### config.mk
export PLATFORM = asap7
export DESIGN_NAME = counter_ctrl_flat
export DESIGN_NICKNAME = d
export VERILOG_FILES = /design/src/rtl/counter_ctrl_pkg.sv /design/src/rtl/counter_ctrl_if.sv /design/src/rtl/tick_gen.sv /design/src/rtl/counter_ctrl.sv /design/src/flat_wrapper.sv
export SDC_FILE = /design/constraint.sdc
export NUM_CORES = 1
export LEC_CHECK = 0
export BUFFER_PORTS_ARGS = -buffer_cell BUFx4_ASAP7_75t_R
export CAP_MARGIN = 15
export CELL_PAD_IN_SITES_DETAIL_PLACEMENT = 1
export CELL_PAD_IN_SITES_GLOBAL_PLACEMENT = 2
export CORE_MARGIN = 2
export CORE_UTILIZATION = 39
export CORNER = TC
export DETAILED_ROUTE_END_ITERATION = 8
export HOLD_SLACK_MARGIN = 6.0
export PLACE_DENSITY_LB_ADDON = 0.1
export SLEW_MARGIN = 10
export SYNTH_ARGS = -nofsm -noshare
export SYNTH_HDL_FRONTEND = slang
export SYNTH_HIERARCHICAL = 1
export SYNTH_MINIMUM_KEEP_SIZE = 0
export SYNTH_SLANG_ARGS = --single-unit
export TNS_END_PERCENT = 20
### constraint.sdc
# times in ps, capacitances in fF
create_clock -name clk -period 702 [get_ports clk]
set_clock_uncertainty 15 [all_clocks]
set_input_delay 35.1 -clock clk [delete_from_list [all_inputs] [get_ports clk]]
set_output_delay 35.1 -clock clk [all_outputs]
set_load 0.5 [all_outputs]
### src/rtl/counter_ctrl_pkg.sv
// counter_ctrl_pkg -- shared types for the LED counter controller.
//   op_e    : command opcodes carried on the command port
//   state_e : controller FSM states
//   W_DEFAULT : LED/count width used on the board
package counter_ctrl_pkg;

    localparam int W_DEFAULT = 5;

    typedef enum logic [1:0] {
        OP_STOP     = 2'd0,
        OP_RUN_UP   = 2'd1,
        OP_RUN_DOWN = 2'd2,
        OP_LOAD     = 2'd3
    } op_e;

    typedef enum logic [1:0] {
        IDLE   = 2'd0,
        RUN_UP = 2'd1,
        RUN_DN = 2'd2,
        DONE   = 2'd3
    } state_e;

endpackage

### src/rtl/counter_ctrl_if.sv
// counter_ctrl_if -- valid/ready command port of the LED counter controller.
//   cmd_valid : command present (master -> slave)
//   cmd_ready : slave can take a command this cycle (slave -> master)
//   cmd_op    : opcode (op_e)
//   cmd_arg   : LOAD value, W bits; ignored for other opcodes
interface counter_ctrl_if
    import counter_ctrl_pkg::*;
#(
    parameter int W = W_DEFAULT
);
    logic         cmd_valid;
    logic         cmd_ready;
    op_e          cmd_op;
    logic [W-1:0] cmd_arg;

    modport master (output cmd_valid, output cmd_op, output cmd_arg, input  cmd_ready);
    modport slave  (input  cmd_valid, input  cmd_op, input  cmd_arg, output cmd_ready);
endinterface

### src/rtl/tick_gen.sv
// tick_gen -- N-bit prescaler producing a strobe every 2^N enabled cycles.
//   clk, rst : clock, asynchronous active-high reset
//   en       : count enable; while low the counter is held at 0
//   clr      : synchronous clear, overrides en
//   tc       : terminal-count pulse, high while enabled and counter == 2^N-1
module tick_gen #(
    parameter int N = 6
) (
    input  logic clk,
    input  logic rst,
    input  logic en,
    input  logic clr,
    output logic tc
);
    logic [N-1:0] cnt;

    // Counter wraps naturally from all-ones to zero on the terminal cycle.
    always_ff @(posedge clk or posedge rst) begin
        if (rst)
            cnt <= '0;
        else if (clr || !en)
            cnt <= '0;
        else
            cnt <= cnt + N'(1);
    end

    assign tc = en && (cnt == '1);
endmodule

### src/rtl/counter_ctrl.sv
// counter_ctrl -- command-driven up/down controller for the LED counter.
//   clk, rst : clock, asynchronous active-high reset
//   cmd      : command port (counter_ctrl_if.slave): STOP, RUN_UP, RUN_DOWN, LOAD
//   leds     : current count, registered
//   busy     : high while running up or down, registered with the state
//   tick     : one-cycle pulse in the cycle leds shows a newly applied step
// Parameters: N prescaler width (step every 2^N cycles), WRAP wrap vs.
// saturate-and-stop at the count limits, W count width.
module counter_ctrl
    import counter_ctrl_pkg::*;
#(
    parameter int N    = 6,
    parameter bit WRAP = 1'b1,
    parameter int W    = W_DEFAULT
) (
    input  logic               clk,
    input  logic               rst,
    counter_ctrl_if.slave      cmd,
    output logic [W-1:0]       leds,
    output logic               busy,
    output logic               tick
);
    state_e state;
    logic   ready;
    logic   accept;
    logic   running;
    logic   tc;

    assign accept        = cmd.cmd_valid && ready;
    assign running       = (state == RUN_UP) || (state == RUN_DN);
    assign cmd.cmd_ready = ready;

    // Any accepted command restarts the prescaler, so a command arriving on
    // the terminal-count cycle swallows that step.
    tick_gen #(.N(N)) u_tick (
        .clk (clk),
        .rst (rst),
        .en  (running),
        .clr (accept),
        .tc  (tc)
    );

    always_ff @(posedge clk or posedge rst) begin
        if (rst) begin
            state <= IDLE;
            leds  <= '0;
            busy  <= 1'b0;
            tick  <= 1'b0;
            ready <= 1'b0;
        end else begin
            tick  <= 1'b0;
            ready <= 1'b1;
            if (accept) begin
                case (cmd.cmd_op)
                    OP_STOP: begin
                        state <= IDLE;
                        busy  <= 1'b0;
                    end
                    OP_RUN_UP: begin
                        state <= RUN_UP;
                        busy  <= 1'b1;
                    end
                    OP_RUN_DOWN: begin
                        state <= RUN_DN;
                        busy  <= 1'b1;
                    end
                    default: begin
                        // LOAD: one settle cycle with ready low; run state kept.
                        leds  <= cmd.cmd_arg;
                        ready <= 1'b0;
                        if (state == DONE)
                            state <= IDLE;
                    end
                endcase
            end else if (tc) begin
                if (state == RUN_UP) begin
                    if (!WRAP && leds == '1) begin
                        state <= DONE;
                        busy  <= 1'b0;
                    end else begin
                        leds <= leds + W'(1);
                        tick <= 1'b1;
                    end
                end else begin
                    if (!WRAP && leds == '0) begin
                        state <= DONE;
                        busy  <= 1'b0;
                    end else begin
                        leds <= leds - W'(1);
                        tick <= 1'b1;
                    end
                end
            end
        end
    end
endmodule
### src/flat_wrapper.sv
// flat-port wrapper written by rule: the top's interface ports become plain ports
module counter_ctrl_flat import counter_ctrl_pkg::*;
#(
    parameter int N    = 6,
    parameter bit WRAP = 1'b1,
    parameter int W    = W_DEFAULT
)
  (clk, rst, leds, busy, tick, cmd_cmd_valid, cmd_cmd_op, cmd_cmd_arg, cmd_cmd_ready);
  counter_ctrl_if #(.W(W)) cmd_i ();
  input  logic clk;
  input  logic rst;
  output logic [W-1:0] leds;
  output logic busy;
  output logic tick;
  input wire logic [$bits(cmd_i.cmd_valid)-1:0] cmd_cmd_valid;
  input wire logic [$bits(cmd_i.cmd_op)-1:0] cmd_cmd_op;
  input wire logic [$bits(cmd_i.cmd_arg)-1:0] cmd_cmd_arg;
  output wire logic [$bits(cmd_i.cmd_ready)-1:0] cmd_cmd_ready;
  assign cmd_i.cmd_valid = cmd_cmd_valid;
  assign cmd_i.cmd_op = cmd_cmd_op;
  assign cmd_i.cmd_arg = cmd_cmd_arg;
  assign cmd_cmd_ready = cmd_i.cmd_ready;
  counter_ctrl #(.N(N), .WRAP(WRAP), .W(W)) u_core (.clk(clk), .rst(rst), .cmd(cmd_i), .leds(leds), .busy(busy), .tick(tick));
endmodule
==> reports/results.txt <==
Synthesized area -> 13.97 µm²
Design area -> 18.04 µm²
Max incr delay on CP -> 72 ps
CORE AREA -> 33.37 µm²
CTS root buffer -> BUFx2
Syn_area_per_cell -> 0.1383 µm²
Routed Antenna Nets -> 0
Fill cells -> 252
Largest net degree at the start of global routing -> 11
CTS clk-pin slew, worst paths -> 29 ps
# DRC -> 0
Setup TNS -> 0 ps
Skew-Pair Late Insertion Delay -> 44 ps
Hold WC Path Type -> in2reg
Routed length per instance -> 1.728 µm
Setup violations, final -> 0
DIE HEIGHT -> 9.984 µm
Nets@finish -> 151
Worst endpoint required time -> 715 ps
Gr usage total -> 3.906%
Ant diodes -> 0
Worst Setup Path Type -> reg2reg
Final Max Slew Viols -> 0
YS warnings -> 34
Area delta synth->final -> 29.12%
# H-tree levels -> 1
Initial Util -> 41.85%
Slew headroom -> 73.53%
Post-DP HPWL -> 252.3 µm
Area contributors post-synth -> DFFASRHQNx1 43%, INVx1 6.3%, AND3x1 5.6%
Post-Syn Instances -> 101
Final hold violation count -> 0
CTS tree -> built
Port Buffers -> 17
Total power -> 0.07772 mW
Flops & latches, synth -> 16
M3 WL -> 171 µm
Async SR Flop Fraction -> 100.0%
Total grt overflow -> 0
WL M2 -> 107 µm
Util after Layout -> 54.04%
Slew @ Worst Pin -> 84.72 ps
CP endpoint kind -> flop
Leakage -> 12.26 nW
CTS Buf Count -> 3
Post-synthesis cell type count -> 30
Max FO, Critical Path -> 5
Chip width -> 9.984 µm
Max cap viols -> 0
First-pass DRT Iterations -> 2
Clock buffer depth -> 2
Reg2Reg Depth -> 8
Synth Flop Type -> DFFASRHQNx1
Gpl congestion -> 0.5150
First-pass GRT wire length -> 497 µm
Rows -> 21
RSZ-0062 raised after global routing -> no
Vias in the first global route -> 1,052
Area after DPL -> 17.42 µm²
Fmax -> 2953 MHz
Pwr dens -> 4309 nW/µm²
Min-delay src -> cmd_cmd_op[1]
Fin crit share -> 48.24%
Worst vdd ir -> 2.136 mV
Synth top area share -> 43.42%
Die ar. -> 99.68 µm²
CTS sink cnt -> 16
Post-layout minimum cycle time -> 338.6 ps
Most frequent CP cell -> FAx1
Vias per cell -> 5.872
Drt first-iter violations -> 13
Sequential share of the synthesized area -> 43.42%
Sequential cell area -> 6.065 µm²
Yosys top cell by area -> DFFASRHQNx1
Final wirelength -> 311 µm
Cts repair resizes -> 0
WHS Path Cells -> 2
CP Data Arrival Time -> 352 ps
Top-level port count -> 18
Multi-input gate area -> 6.444 µm²
Critical path's slowest cell -> DFFASRHQNx1
Outcome -> finished clean
Cell chain of the critical path -> INVx1 > AND2x2 > FAx1 > FAx1 > XOR2x2 > NAND3x1 > AO32x1 > OAI21x1
Commonest non-fill, non-tap cell in the layout -> INVx1
Worst r2r src -> u_core/state[0]
Most frequent cells in the layout -> 20 x INVx1, 17 x BUFx4, 16 x DFFASRHQNx1, 16 x TIEHIx1, 9 x AND3x1
DR top layer -> M5
Share of cells above drive strength 1 -> 36.23%
M4 wire len -> 24 µm
Routed vias -> 1,057
CP startpoint -> u_core/state[0]
Critical Path Source Type -> flop
[final cells by class]
type	count	share of cell area [%]
Multi-Input combinational cell	57	35.73
Sequential cell	16	33.63
Timing Repair Buffer	20	10.83
Inverter	25	6.952
Tap cell	42	6.791
Tie cell	16	3.880
Clock buffer	4	2.183
[synthesized netlist by cell type, types with 2 or more instances]
cell	number
INVx2	3
DFFASRHQNx1	16
INVx5	2
OA211x2	3
NAND2x1	2
AO32x2	2
FAx1	2
OAI21x1	5
OR3x1	6
INVx1	20
AO21x1	4
TIEHIx1	2
AND2x2	3
AND3x1	9
XOR2x2	4
OA21x2	4
[state kept, by name (all words and copies together), names as in the netlist]
signal / cells
u_core/tick: 1
u_core/cmd.cmd_ready: 1
u_core/u_tick/cnt: 6
u_core/state: 2
u_core/busy: 1
u_core/leds: 5
[routing by layer]
layer,vias up,GRT usage [%]
M6,0,0
M1,390,-
M3,60,8.557
M5,0,1.118
M2,591,7.595
M4,16,1.588
M7,-,0
[cells by family after synthesis]
kind of cell,after synthesis,share of synthesized area [%]
other,2,0.6263
flip-flops,16,43.42
buffers and inverters,26,9.812
AO/OA/AOI/OAI,21,17.33
XOR/XNOR,4,4.593
adder cells (fa/ha/maj),2,2.923
AND/OR/NAND/NOR,30,21.29
[metrics by stage]
step	cells	hold WS [ps]	worst slack, ps
2_1_floorplan	115	11.65	376.9
3_3_place_gp	173	40.10	369.5
3_5_place_dp	173	41.48	361.0
4_1_cts	179	9.129	363.9
5_1_grt	180	5.746	349.7
6_report	180	10.87	363.4
[power breakdown]
part	internal, mW	switching, mW
clock	0.00916	0.00856
combinational	0.0175	0.0147
sequential	0.0237	0.00417
[critical path, delay by kind of cell (launching register included)]
family | cells | cell delay (ps)
AO/OA/AOI/OAI | 2 | 47
XOR/XNOR | 1 | 45
buffers and inverters | 1 | 27
adder cells (fa/ha/maj) | 2 | 73
AND/OR/NAND/NOR | 2 | 43
flip-flops | 1 | 72
[timing repair]
item                      CTS  global route
hold buffers                2             1
hold endpoints to repair   16             1
setup buffers               0             0
[worst paths after layout]
kind / endpoint / slack, ps
min in group asynchronous: u_core/leds[4] / 14
worst min register to register: u_core/u_tick/cnt[4] / 54
worst max register to register: u_core/leds[3] / 363
worst max-delay path: u_core/leds[3] / 363
worst min-delay path: u_core/state[1] / 11
max in group asynchronous: u_core/u_tick/cnt[4] / 632
Power figures use the tool's default switching activity.
